--- config.mk ---
export PLATFORM = ihp-sg13g2
export DESIGN_NAME = imm_packer
export DESIGN_NICKNAME = d
export VERILOG_FILES = /design/src/rtl/types_pkg.sv /design/src/rtl/imm_width_select.sv /design/src/rtl/imm_packer.sv
export SDC_FILE = /design/constraint.sdc
export NUM_CORES = 1
export LEC_CHECK = 0
export ABC_AREA = 0
export BUFFER_PORTS_ARGS = -buffer_cell sg13g2_buf_2
export CELL_PAD_IN_SITES_DETAIL_PLACEMENT = 0
export CELL_PAD_IN_SITES_GLOBAL_PLACEMENT = 1
export CORE_MARGIN = 20
export CORE_UTILIZATION = 35
export DETAILED_ROUTE_END_ITERATION = 7
export GPL_TIMING_DRIVEN = 0
export PLACE_DENSITY_LB_ADDON = 0.1
export REMOVE_ABC_BUFFERS = 1
export SYNTH_ARGS = -nofsm -noshare
export SYNTH_HDL_FRONTEND = slang
export SYNTH_SLANG_ARGS = --single-unit
--- constraint.sdc ---
create_clock -name clk -period 1.2 [get_ports clk]
set_input_delay 0.18 -clock clk [delete_from_list [all_inputs] [get_ports clk]]
set_output_delay 0.18 -clock clk [all_outputs]
set_load 0.02 [all_outputs]
--- src/rtl/types_pkg.sv ---
// Shared types and constants for the immediate packer: width tags, packer
// state encoding and record lengths (payload + 2-bit tag).
package types_pkg;

    typedef enum logic [1:0] {
        NONE      = 2'b00,
        FOURBIT   = 2'b01,
        EIGHTBIT  = 2'b10,
        TWELVEBIT = 2'b11
    } sel_t;

    typedef enum logic {
        PACK  = 1'b0,
        FLUSH = 1'b1
    } pack_state_t;

    localparam logic [4:0] REC_LEN_4  = 5'd6;
    localparam logic [4:0] REC_LEN_8  = 5'd10;
    localparam logic [4:0] REC_LEN_12 = 5'd14;
    localparam logic [4:0] REC_LEN_16 = 5'd18;

    localparam int WORD_W = 16;
    localparam int BUF_W  = 34;
    localparam int REC_W  = 18;

endpackage

--- src/rtl/imm_width_select.sv ---
// Picks the narrowest field (4/8/12/16 bits) that sign-extends back to the
// input value, and reports the resulting record length.
module imm_width_select
    import types_pkg::*;
(
    input  logic [15:0] in_value,
    output sel_t        sel,
    output logic [4:0]  rec_len
);

    // A field of width N fits when bits [15:N-1] are all copies of the sign bit.
    always_comb begin
        sel     = NONE;
        rec_len = REC_LEN_16;
        if ((&in_value[15:3]) || !(|in_value[15:3])) begin
            sel     = FOURBIT;
            rec_len = REC_LEN_4;
        end else if ((&in_value[15:7]) || !(|in_value[15:7])) begin
            sel     = EIGHTBIT;
            rec_len = REC_LEN_8;
        end else if ((&in_value[15:11]) || !(|in_value[15:11])) begin
            sel     = TWELVEBIT;
            rec_len = REC_LEN_12;
        end else begin
            sel     = NONE;
            rec_len = REC_LEN_16;
        end
    end

endmodule

--- src/rtl/imm_packer.sv ---
// Streaming immediate compressor: packs {payload, tag} records LSB-first into
// 16-bit words, with a flush that zero-pads the residual bits to a word.
module imm_packer
    import types_pkg::*;
(
    input  logic        clk,
    input  logic        rst_n,
    input  logic        in_valid,
    output logic        in_ready,
    input  logic [15:0] in_value,
    input  logic        flush,
    output logic        busy,
    output logic        out_valid,
    input  logic        out_ready,
    output logic [15:0] out_data
);

    sel_t              sel_s;
    logic [4:0]        rec_len_s;
    logic [REC_W-1:0]  rec_s;
    logic [BUF_W-1:0]  rec_ext_s;

    pack_state_t       state_r, state_n_s;
    logic [BUF_W-1:0]  buf_r, buf_n_s;
    logic [5:0]        cnt_r, cnt_n_s;
    logic              out_valid_r, out_valid_n_s;
    logic [15:0]       out_data_r, out_data_n_s;
    logic              ready_en_r;
    logic              out_free_s;
    logic              accept_s;
    logic              in_ready_s;

    imm_width_select u_width_select (
        .in_value (in_value),
        .sel      (sel_s),
        .rec_len  (rec_len_s)
    );

    // Assemble the record with the payload truncated to the selected field.
    always_comb begin
        rec_s = {REC_W{1'b0}};
        case (sel_s)
            FOURBIT:   rec_s = {12'd0, in_value[3:0],  2'(FOURBIT)};
            EIGHTBIT:  rec_s = {8'd0,  in_value[7:0],  2'(EIGHTBIT)};
            TWELVEBIT: rec_s = {4'd0,  in_value[11:0], 2'(TWELVEBIT)};
            NONE:      rec_s = {in_value[15:0], 2'(NONE)};
            default:   rec_s = {REC_W{1'b0}};
        endcase
    end

    assign rec_ext_s  = {{(BUF_W-REC_W){1'b0}}, rec_s};
    // ready_en_r keeps in_ready low while reset is asserted.
    assign in_ready_s = ready_en_r && (state_r == PACK) && (cnt_r < 6'd16);
    assign accept_s   = in_valid && in_ready_s;
    assign out_free_s = !out_valid_r || out_ready;

    // Next-state logic: accept, word emission and flush sequencing.
    always_comb begin
        state_n_s     = state_r;
        buf_n_s       = buf_r;
        cnt_n_s       = cnt_r;
        out_valid_n_s = out_valid_r && !out_ready;
        out_data_n_s  = out_data_r;
        case (state_r)
            PACK: begin
                if (accept_s) begin
                    buf_n_s = buf_r | (rec_ext_s << cnt_r);
                    cnt_n_s = cnt_r + {1'b0, rec_len_s};
                end else if (out_free_s && (cnt_r >= 6'd16)) begin
                    out_data_n_s  = buf_r[15:0];
                    out_valid_n_s = 1'b1;
                    buf_n_s       = buf_r >> 16;
                    cnt_n_s       = cnt_r - 6'd16;
                end else begin
                    buf_n_s = buf_r;
                end
                if (flush) begin
                    state_n_s = FLUSH;
                end else begin
                    state_n_s = PACK;
                end
            end
            FLUSH: begin
                if (cnt_r >= 6'd16) begin
                    if (out_free_s) begin
                        out_data_n_s  = buf_r[15:0];
                        out_valid_n_s = 1'b1;
                        buf_n_s       = buf_r >> 16;
                        cnt_n_s       = cnt_r - 6'd16;
                    end else begin
                        buf_n_s = buf_r;
                    end
                end else if (cnt_r == 6'd0) begin
                    state_n_s = PACK;
                end else if (out_free_s) begin
                    // Bits above cnt are always zero, so this is the padded word.
                    out_data_n_s  = buf_r[15:0];
                    out_valid_n_s = 1'b1;
                    buf_n_s       = {BUF_W{1'b0}};
                    cnt_n_s       = 6'd0;
                    state_n_s     = PACK;
                end else begin
                    state_n_s = FLUSH;
                end
            end
            default: begin
                state_n_s = PACK;
            end
        endcase
    end

    // State, buffer and output registers.
    always_ff @(posedge clk or negedge rst_n) begin
        if (!rst_n) begin
            state_r     <= PACK;
            buf_r       <= {BUF_W{1'b0}};
            cnt_r       <= 6'd0;
            out_valid_r <= 1'b0;
            out_data_r  <= 16'd0;
            ready_en_r  <= 1'b0;
        end else begin
            state_r     <= state_n_s;
            buf_r       <= buf_n_s;
            cnt_r       <= cnt_n_s;
            out_valid_r <= out_valid_n_s;
            out_data_r  <= out_data_n_s;
            ready_en_r  <= 1'b1;
        end
    end

    assign in_ready  = in_ready_s;
    assign busy      = (state_r == FLUSH);
    assign out_valid = out_valid_r;
    assign out_data  = out_data_r;

endmodule

# Yosys cells after proc, flatten, opt, wreduce, memory -nomap -nowiden
# Cells that the tools add are included.
# word_totals
reg_bits	59
latchBits	0
ram_bits	0
romBits	0
inputBits	21
output_inout_bits	19
word_cells	84
n_memories	0
# classes
add_sub_neg	2
n_mul	0
n_div	0
n_lt_le_gt_ge	2
n_eq_ne	9
n_shift	1
n_mux	38
bitwise_logic	2
n_reduce_logical	24
# ops
op	n
$mux W34	6
$mux W16	5
$pmux W18 S4	1
$pmux W34 S2	1
$mux W6	6
$or A34 B34 Y34	1
$shl A18 B6 Y34	1
$pmux W16 S2	1
$mux W5	3
$reduce_and A13 Y1	1
$reduce_or A13 Y1	1
$pmux W6 S2	1
$mux W1	9
$reduce_and A9 Y1	1
$reduce_or A9 Y1	1
$add A6 B5 Y6	1
$ge A6 B5 Y1 const B	1
$logic_not A6 Y1	1
$lt A6 B5 Y1 const B	1
$mux W2	3
$ne A3 B3 Y1 const B	2
$sub A6 B5 Y6 const B	1
$logic_and A1 B1 Y1	5
$logic_not A1 Y1	5
other kinds (14)	19

# Logic depth before layout (Yosys ltp)
# Gate-level depths: netlist (run 1).
# logic_depth
ltp_word	12
mapped_depth	9
mapped_depth_nobuf	6

# Modules after synthesis
# From an unflattened synthesis (run 1), not the netlist that was laid out.
# unflattened
hier_cells	456
area_unflattened_um2	7386.1
# modules_own_cells
module	instances	cells_per_inst	area_each_um2
imm_packer	1	434	7173.8
imm_width_select	1	22	212.3

# Worst setup path before layout (run 1)
# OpenSTA, ideal clock, no wires.
# synth_path
path_kind	register to register
from	register state_r, in the netlist busy
to	register cnt_r[4]
t_arrival_ps	1198
t_required_ps	1073
path_slack_ps	-125
path_stages_with_launch	10
n_path_buf	3
synth_period_minus_slack_ps	1325
cell_sequence	dfrbpq_1 > buf_4 > inv_1 > nand4_1 > buf_2 > a221oi_1 > buf_2 > nand3b_1 > a21o_1 > o21ai_1
# synth_between
elab_chain_len	6
word_cells_on_any_way	11
# synth_rtl
item	line	text
start, declared	imm_packer.sv:23	pack_state_t state_r, state_n_s;
start signal, assigned	imm_packer.sv:122	state_r <= state_n_s;
$not A1 Y1	n/a	
$logic_and A1 B1 Y1 (2 in series)	imm_packer.sv:53	assign in_ready_s = ready_en_r && (state_r == PACK) && (cnt_r < 6'd16);
$logic_and A1 B1 Y1	imm_packer.sv:54	assign accept_s = in_valid && in_ready_s;
$ne A3 B2 Y1 (no source line) / $mux W6 (equally long branches)	n/a	
$reduce_and A4 Y1 (no source line) / $pmux W6 S2 (equally long branches)	n/a	
end signal, assigned	imm_packer.sv:124	cnt_r <= cnt_n_s;
end, declared	imm_packer.sv:25	logic [5:0] cnt_r, cnt_n_s;
# Several ways; a longest one is shown, not always the timed one.
# A chain may end at the register's enable or synchronous reset.

# Final worst setup path (run 1)
# layout_path
from	register cnt_r[4]
to	register buf_r[12]
# layout_between
elab_chain_len	5
word_cells_on_any_way	16
# layout_rtl
item	line	text
$lt A6 B5 Y1	imm_packer.sv:53	
$logic_and A1 B1 Y1	imm_packer.sv:53	
$logic_and A1 B1 Y1	imm_packer.sv:54	
$ne A3 B2 Y1 (no source line) / $mux W34 (equally long branches)	n/a	
$reduce_and A4 Y1 (no source line) / $pmux W34 S2 (equally long branches)	n/a	
end signal, assigned	imm_packer.sv:116	buf_r <= {BUF_W{1'b0}};
end signal, assigned	imm_packer.sv:123	buf_r <= buf_n_s;
end, declared	imm_packer.sv:24	logic [BUF_W-1:0] buf_r, buf_n_s;
# Several ways; a longest one is shown, not always the timed one.

==> qor.txt, run 1 <==
status - finished with violations
failing checks - max-fanout violations, negative setup slack
share of the synthesized area in the top cell type - 43.37%
layout cell share with drive strength beyond 1 - 29.37%
Clock Tree Buf Depth - 2
Routed wire per std cell - 31.43 µm
DRC - 0
final-layout fill cell count - 1120
NumNets Final - 572
final setup vio count - 31
Metal3 Wirelength - 8307 µm
Flop pwr share - 37.1%
Metal4 WL - 515 µm
Tot GR Track Use - 7.546%
detailed placement HPWL - 12740 µm
Initial DRT Pass Iterations - 4
Die Ht - 176.8 µm
Metal2 wire length - 8588 µm
die area - 31270 µm²
DR iter-0 viols - 179
Mean Syn Cell Area - 15.38 µm²
Buffers on Ports - 39
via count - 3662
Max VDD drop - 20.92 mV
Starting Density - 36.33%
ANT cells - 0
Final min period - 1408 ps
Logic pwr share - 46.4%
max cap viols - 0
tap cells - 0
final slew viol count - 0
FMAX - 0.7102 GHz
Slew @ Worst Pin - 282.5 ps
switch share - 31.87%
drt total wl - 17450 µm
leakage power - 642.0 nW
Post-Syn Instances - 426
critical path class - reg -> reg
Post-Syn Area - 6552 µm²
TritonCTS clock tree - built
Internal Dissipation - 6.727 mW
Final Skew - 9.668 ps
clock tree sinks - 58
fin crit share - 117.3%
Psw - 3.147 mW
worst skew pair latency - 330 ps
RSZ-0062 raised after global routing - true
clock share of power - 16.5%
max-fanout violation count - 1
num ports - 40
Synth area leaders - dfrbpq_1 (43%), a21oi_1 (6.5%), mux2_1 (6.1%), o21ai_1 (5.7%), nand2_1 (4.0%)
total congestion overflow - 0
post-layout util - 47.29%
Yosys reg bits - 58
P&R area growth vs syn - 30.19%
Worst EP required - 1420 ps
Final Hold Fails - 0
worst hold path type - in -> reg
hold_ws - 21.40 ps
post-route setup slack - -208.1 ps
CP arrival - 1630 ps
Netlist cell types - 36
Worst setup EP type - flip-flop
# H-tree levels - 4
PwrDens - 1158 nW/µm²
final std cells w/o fill - 555
area leader, netlist - dfrbpq_1
core region area - 18040 µm²
Site Rows - 35
yosys warns - 1
Reg clk slew, reported paths - 30 ps
relative slew slack - 88.73%
first-pass GRT wire length - 25980 µm
CTS Hold Bufs - 0
sequential area share after synthesis - 43.37%
largest net degree at the start of global routing - 17
routability cong. - 0.5144
root buffer cell - buf_4
# placed instances - 483
CTS Buf Count - 17
Vias per Instance - 6.598
Post-DRT Antenna Nets - 0
initial antenna violation count - 0
CP Max Fanout - 4
Die X - 176.8 µm
Design Power - 9.875 mW
vias in the first global route - 3828
Worst setup SP type - flip-flop
-- timing repair --
action                     in CTS  in global routing
setup endpoints to repair      57                 44
setup buffers                  41                 15
pin swaps                      21                 17
gates cloned                    0                  0
gates resized for setup        96                 39
-- logic make-up after synthesis --
group | synth area share, %
flip-flops | 43.37
multiplexers | 7.284
XOR/XNOR | 0.4431
buffers and inverters | 6.315
other | 0.1108
AND/OR/NAND/NOR | 23.62
AO/OA/AOI/OAI | 18.85
-- sequential cells by signal (all words and copies together) (netlist names) --
name        count
busy            1
out_valid       1
cnt_r           5
buf_r          34
ready_en_r      1
out_data       16
-- cell usage after synthesis (all sizes together) --
| cell type | number |
|---|---|
| or3 | 3 |
| or2 | 3 |
| nand3 | 14 |
| inv | 13 |
| and4 | 3 |
| mux2 | 24 |
| a221oi | 12 |
| nor4 | 7 |
| a21oi | 47 |
| and2 | 16 |
| mux4 | 1 |
| nand2 | 36 |
| nor3 | 15 |
| xnor2 | 1 |
| o21ai | 41 |
| nor2b | 7 |
| xor2 | 1 |
| nand3b | 3 |
| tiehi | 1 |
| or4 | 1 |
| a21o | 7 |
| nand2b | 4 |
| and3 | 8 |
| nand4 | 13 |
| dfrbpq | 58 |
| buf | 36 |
| a22oi | 16 |
| nor2 | 35 |
-- cell usage in the layout, fill, tap and decap left out, types with 2 or more instances in the layout --
master and instances:
a21o_1 7, a21oi_1 31, a21oi_2 16, a221oi_1 12, a22oi_1 16, and2_1 15, and3_1 8, and4_1 2
buf_1 53, buf_16 3, buf_2 53, buf_4 13, buf_8 37, dfrbpq_1 55, dfrbpq_2 3, inv_1 15
inv_2 3, mux2_1 22, mux2_2 2, nand2_1 31, nand2_2 5, nand2b_1 4, nand3_1 14, nand3b_1 3
nand4_1 13, nor2_1 24, nor2_2 11, nor2b_1 7, nor3_1 4, nor3_2 11, nor4_1 5, nor4_2 2
o21ai_1 41, or2_1 2, or3_1 3
-- routing by layer --
metal / up-vias / GRT usage (%) / share of wire [%]
Metal1: 1843 / - / -
Metal4: 2 / 0.1753 / 3.0
Metal3: 93 / 13.28 / 48
Metal2: 1724 / 17.15 / 49
Metal5: - / 0 / 0.19
-- power groups by stage --
stage / Sequential [mW] / Clock [mW] / Combinational [mW]
after floorplan: 3.88 / 0 / 1.74
after global placement: 3.85 / 0 / 2.77
after detailed placement: 3.67 / 0 / 3.17
after CTS: 3.67 / 1.64 / 4.09
after global routing: 3.71 / 1.73 / 4.95
final: 3.66 / 1.63 / 4.59
-- through the flow --
step | cell area (µm²) | setup WS, ps | TNS [ps]
finish | 8529 | -208.1 | -3041
global route | 8529 | -332.4 | -5815
CTS | 8138 | -212.4 | -3318
detailed placement | 6956 | -865.6 | -31790
global placement | 6565 | -2473 | -73580
floorplan | 6211 | -997.6 | -25120
-- cell type report --
type	instances	area [µm²]	area share (%)
multi-input combinational	318	3498	41.01
sequential	58	2847	33.38
timing repair buffer	142	1671	19.59
clock buffer	17	391.9	4.595
inverter	13	81.65	0.9572
clock inverter	6	32.66	0.3829
tie	1	7.258	0.08509
-- worst max-delay path, cell delays in order, from the launching register on --
cell	delay, ps
dfrbpq_2	200
buf_8	80
nor2_2	60
nand4_1	140
buf_2	120
a221oi_1	140
buf_2	160
buf_2	120
nor2_1	40
nor4_1	110
a21o_1	130
-- path summary, 6_finish.rpt --
check / from / to / slack (ps) / depth (start not counted)
hold / removal: flush / busy / 20 / 3
min in group asynchronous: rst_n / cnt_r[2] / 240 / 2
max in group asynchronous: rst_n / cnt_r[3] / 450 / 4
hold reg to reg: buf_r[32] / buf_r[32] / 280 / 1
setup reg to reg: cnt_r[4] / buf_r[12] / -210 / 10
setup / recovery: cnt_r[4] / buf_r[12] / -210 / 10
Power figures use the tool's default switching activity.
==> inputs of run 2 (changes only) <==
--- a/config.mk
+++ b/config.mk
@@ -10,7 +10,7 @@
 export CELL_PAD_IN_SITES_DETAIL_PLACEMENT = 0
 export CELL_PAD_IN_SITES_GLOBAL_PLACEMENT = 1
 export CORE_MARGIN = 20
-export CORE_UTILIZATION = 35
+export CORE_UTILIZATION = 43
 export DETAILED_ROUTE_END_ITERATION = 7
 export GPL_TIMING_DRIVEN = 0
 export PLACE_DENSITY_LB_ADDON = 0.1
==> qor.txt, run 2 (synthesized netlist as in run 1, its figures left out) <==
CTS Buf Count - 17
Routed wire per std cell - 29.60 µm
hold_ws - 123.7 ps
DRC - 0
initial antenna violation count - 0
vias in the first global route - 3728
final slew viol count - 0
final-layout fill cell count - 796
CP arrival - 1610 ps
Site Rows - 31
core region area - 14400 µm²
Slew @ Worst Pin - 351.4 ps
Max VDD drop - 20.90 mV
DR iter-0 viols - 226
detailed placement HPWL - 12220 µm
max-fanout violation count - 1
TritonCTS clock tree - built
Vias per Instance - 6.676
Final min period - 1386 ps
tap cells - 0
die area - 26710 µm²
Initial DRT Pass Iterations - 4
drt total wl - 16810 µm
failing checks - max-fanout violations, negative setup slack
Buffers on Ports - 39
NumNets Final - 585
final setup vio count - 39
leakage power - 419.3 nW
Final Skew - 3.227 ps
worst skew pair latency - 340 ps
# H-tree levels - 4
GR Metal4 Demand/Resource - 0.3090%
Die Ht - 163.4 µm
Tot GR Track Use - 8.569%
Final Hold Fails - 0
first-pass GRT wire length - 25260 µm
Placed Instance Area - 6956 µm²
ANT cells - 0
Post-DRT Antenna Nets - 0
Metal3 Usage GRT - 14.60%
worst hold path type - in -> reg
root buffer cell - buf_4
status - finished with violations
most frequent cells in the layout - buf_2 (61), buf_1 (60), dfrbpq_1 (53)
largest net degree at the start of global routing - 17
Clock Tree Buf Depth - 2
CP Max Fanout - 5
design area - 8618 µm²
max cap viols - 0
relative slew slack - 85.99%
Starting Density - 45.50%
layout cell share with drive strength beyond 1 - 30.11%
FMAX - 0.7218 GHz
max reg flops - 34
gr busiest metal - Metal2
RSZ-0062 raised after global routing - true
Metal2 GRT Util - 19.98%
Reg clk slew, reported paths - 30 ps
Die X - 163.4 µm
Top reg by flops - buf_r
clock tree sinks - 58
most common cell after layout, fill and taps aside - buf_2
routability cong. - 0.5114
num ports - 40
via count - 3792
total congestion overflow - 0
Worst EP required - 1420 ps
P&R area growth vs syn - 31.54%
fin crit share - 115.5%
critical path class - reg -> reg
PwrDens - 1152 nW/µm²
Worst setup SP type - flip-flop
post-route setup slack - -185.5 ps
Worst setup EP type - flip-flop
-- run 2: repair_timing --
action,CTS,global route
hold buffers,0,1
setup buffers,40,27
cloned,0,0
hold endpoints to repair,0,1
pin swaps,18,18
endpoints found under the setup margin,56,47
gates resized for setup,92,52
-- run 2: worst paths after layout --
path / endpoint / startpoint / cells after the start / slack (ps)
worst min register to register: buf_r[33] / buf_r[33] / 1 / 270
worst max-delay path: buf_r[12] / cnt_r[4] / 10 / -190
worst min-delay path: out_valid / out_ready / 3 / 120
worst max register to register: buf_r[12] / cnt_r[4] / 10 / -190
min in group asynchronous: out_data[7] / rst_n / 2 / 200
max in group asynchronous: cnt_r[5] / rst_n / 4 / 430
-- run 2: critical path: stages, from the launching register on --
cell      delay (ps)
dfrbpq_2         190
buf_8             80
nor2_2            60
nand4_1          140
buf_2            120
a221oi_1         140
buf_4            160
buf_8             90
inv_2             40
a221oi_1         150
a21o_1           100
-- run 2: layout make-up --
type	count	area, µm²	area share, %
multi-input cells	318	3505	40.67
flip-flops and latches	58	2850	33.07
repair buffers	155	1755	20.36
clock buffers	17	391.9	4.547
inverters	13	76.20	0.8842
clock inverters	6	32.66	0.3789
tie cells	1	7.258	0.08421
-- run 2: power breakdown --
| group | switching [mW] | internal [mW] |
|---|---|---|
| clock | 0.602 | 1.02 |
| sequential | 0.211 | 3.45 |
| combinational | 2.32 | 2.32 |
| total | 3.14 | 6.79 |
-- run 2: layer usage --
metal	wire length [µm]	share of wire [%]	up-vias
Metal3	7884	47	132
Metal1	-	-	1867
Metal5	0	0	-
Metal2	7927	47	1793
Metal4	1000	5.9	0
-- run 2: per-stage QoR --
step / setup slack [ps] / total power [mW] / instances / setup TNS (ps) / util [%]
finish: -185.5 / 9.924 / 568 / -2557 / 59.85
global route: -264.5 / 10.43 / 568 / -5532 / 59.85
CTS: -197.8 / 9.313 / 542 / -2797 / 56.40
detailed placement: -858.6 / 6.804 / 483 / -29150 / 48.31
global placement: -2476 / 6.565 / 429 / -71990 / 45.59
floorplan: -997.6 / 5.621 / 390 / -25120 / -
==> inputs of run 3 (changes only) <==
--- a/config.mk
+++ b/config.mk
@@ -15,6 +15,7 @@
 export GPL_TIMING_DRIVEN = 0
 export PLACE_DENSITY_LB_ADDON = 0.1
 export REMOVE_ABC_BUFFERS = 1
+export SETUP_SLACK_MARGIN = 0.15
 export SYNTH_ARGS = -nofsm -noshare
 export SYNTH_HDL_FRONTEND = slang
 export SYNTH_SLANG_ARGS = --single-unit
==> qor.txt, run 3 (synthesized netlist as in run 1, its figures left out) <==
final std cells w/o fill - 571
leakage power - 412.3 nW
failing checks - max-fanout violations, negative setup slack
Psw - 3.209 mW
P&R area growth vs syn - 35.81%
worst skew pair latency - 340 ps
DR iter-0 viols - 183
Design Power - 10.26 mW
Worst R2R End - buf_r[12]
Final Hold Fails - 0
Reg clk slew, reported paths - 30 ps
vias in the first global route - 3777
ANT cells - 0
most frequent cells in the layout - buf_2 (63), dfrbpq_1 (55), buf_1 (53)
detailed placement HPWL - 12220 µm
Clock Tree Buf Depth - 2
via count - 3860
tap cells - 0
num ports - 40
# placed instances - 483
status - finished with violations
Final min period - 1455 ps
Post-DRT Antenna Nets - 0
largest net degree at the start of global routing - 17
PwrDens - 1154 nW/µm²
CTS Buf Count - 17
die area - 26710 µm²
post-layout util - 61.79%
CP arrival - 1670 ps
max cap viols - 0
final slew viol count - 0
DRC - 0
CP startpoint - cnt_r[4]
Placed Instance Area - 6956 µm²
Logic pwr share - 48.7%
initial antenna violation count - 0
NumNets Final - 588
Internal Dissipation - 7.054 mW
Worst R2R Start - cnt_r[4]
max reg flops - 34
total congestion overflow - 0
design area - 8898 µm²
Final Skew - 8.720 ps
Site Rows - 31
final setup vio count - 45
Flop pwr share - 35.6%
clock share of power - 15.7%
switch share - 31.27%
Top reg by flops - buf_r
Max VDD drop - 22.98 mV
worst hold path type - in -> reg
post-route setup slack - -255.1 ps
max-fanout violation count - 1
Critical Path Sink - buf_r[12]
Slew @ Worst Pin - 329.1 ps
Routed wire per std cell - 30.45 µm
Starting Density - 45.50%
first-pass GRT wire length - 25710 µm
R2R depth - 11
# H-tree levels - 4
fin crit share - 121.3%
root buffer cell - buf_4
Tot GR Track Use - 8.719%
CP Max Fanout - 5
Initial DRT Pass Iterations - 5
core region area - 14400 µm²
Die X - 163.4 µm
FMAX - 0.6872 GHz
RSZ-0062 raised after global routing - true
critical path class - reg -> reg
Worst EP required - 1420 ps
Worst setup SP type - flip-flop
clock tree sinks - 58
Worst setup EP type - flip-flop
Vias per Instance - 6.760
most common cell after layout, fill and taps aside - buf_2
routability cong. - 0.5114
FF-to-FF setup slack - -260 ps
hold_ws - 121.9 ps
TritonCTS clock tree - built
layout cell share with drive strength beyond 1 - 29.60%
Die Ht - 163.4 µm
Buffers on Ports - 39
relative slew slack - 86.87%
drt total wl - 17390 µm
-- run 3: cell count changes in the layout (fill, tap and decap cells not counted), moves of 3 or more --
cell,change
a21oi_2,-3
a21oi_1,+3
buf_16,+7
buf_1,-7
-- run 3: cell type report --
type | count | area (µm²)
clock inverter | 6 | 32.66
tie | 1 | 7.258
timing repair buffer | 158 | 2072
clock buffer | 17 | 391.9
inverter | 13 | 78.02
fill | 768 | 5501
multi-input combinational | 318 | 3469
sequential | 58 | 2847
-- run 3: metal layers --
layer / wire, µm / up-vias / GRT usage, %
Metal1: - / 1871 / -
Metal2: 8463 / 1848 / 20.17
Metal3: 7985 / 139 / 14.97
Metal4: 935 / 2 / 0.3262
Metal5: 5 / - / 0
-- run 3: worst min-delay path by stage --
stage                     cells after the start  slack (ps)  startpoint   endpoint
after global placement                        1         270   buf_r[32]  buf_r[32]
after floorplan                               1         250   buf_r[32]  buf_r[32]
final                                         3         120   out_ready  out_valid
after CTS                                     3           2       flush       busy
after global routing                          3          90   out_ready  out_valid
after detailed placement                      1         270   buf_r[33]  buf_r[33]
-- run 3: worst max-delay path, cell delays in order (launching register included) --
cell and delay, ps:
dfrbpq_2 180, buf_8 70, buf_16 70, nor2_2 60
nand4_1 140, buf_2 120, a221oi_1 140, buf_4 160
buf_8 90, inv_4 30, a221oi_1 160, a21o_1 100
-- run 3: power by group through the flow --
stage	clock, mW	sequential, mW	combinational, mW
2_1_floorplan	0	3.88	1.74
3_3_place_gp	0	3.85	2.72
3_5_place_dp	0	3.66	3.14
4_1_cts	1.64	3.65	4.38
5_1_grt	1.73	3.70	5.31
6_report	1.61	3.66	5.00
-- run 3: what timing repair did --
action / in CTS / in global routing
setup buffers: 41 / 23
hold buffers: 0 / 1
resized for setup: 116 / 45
endpoints found under the setup margin: 57 / 57
pin swaps: 25 / 21
hold endpoints to repair: 0 / 1
-- run 3: per-stage QoR --
stage / setup WS (ps) / setup TNS (ps)
3_3_place_gp: -2476 / -71990
2_1_floorplan: -997.6 / -25120
6_report: -255.1 / -4890
4_1_cts: -259.8 / -4147
3_5_place_dp: -858.6 / -29150
5_1_grt: -342.0 / -8288
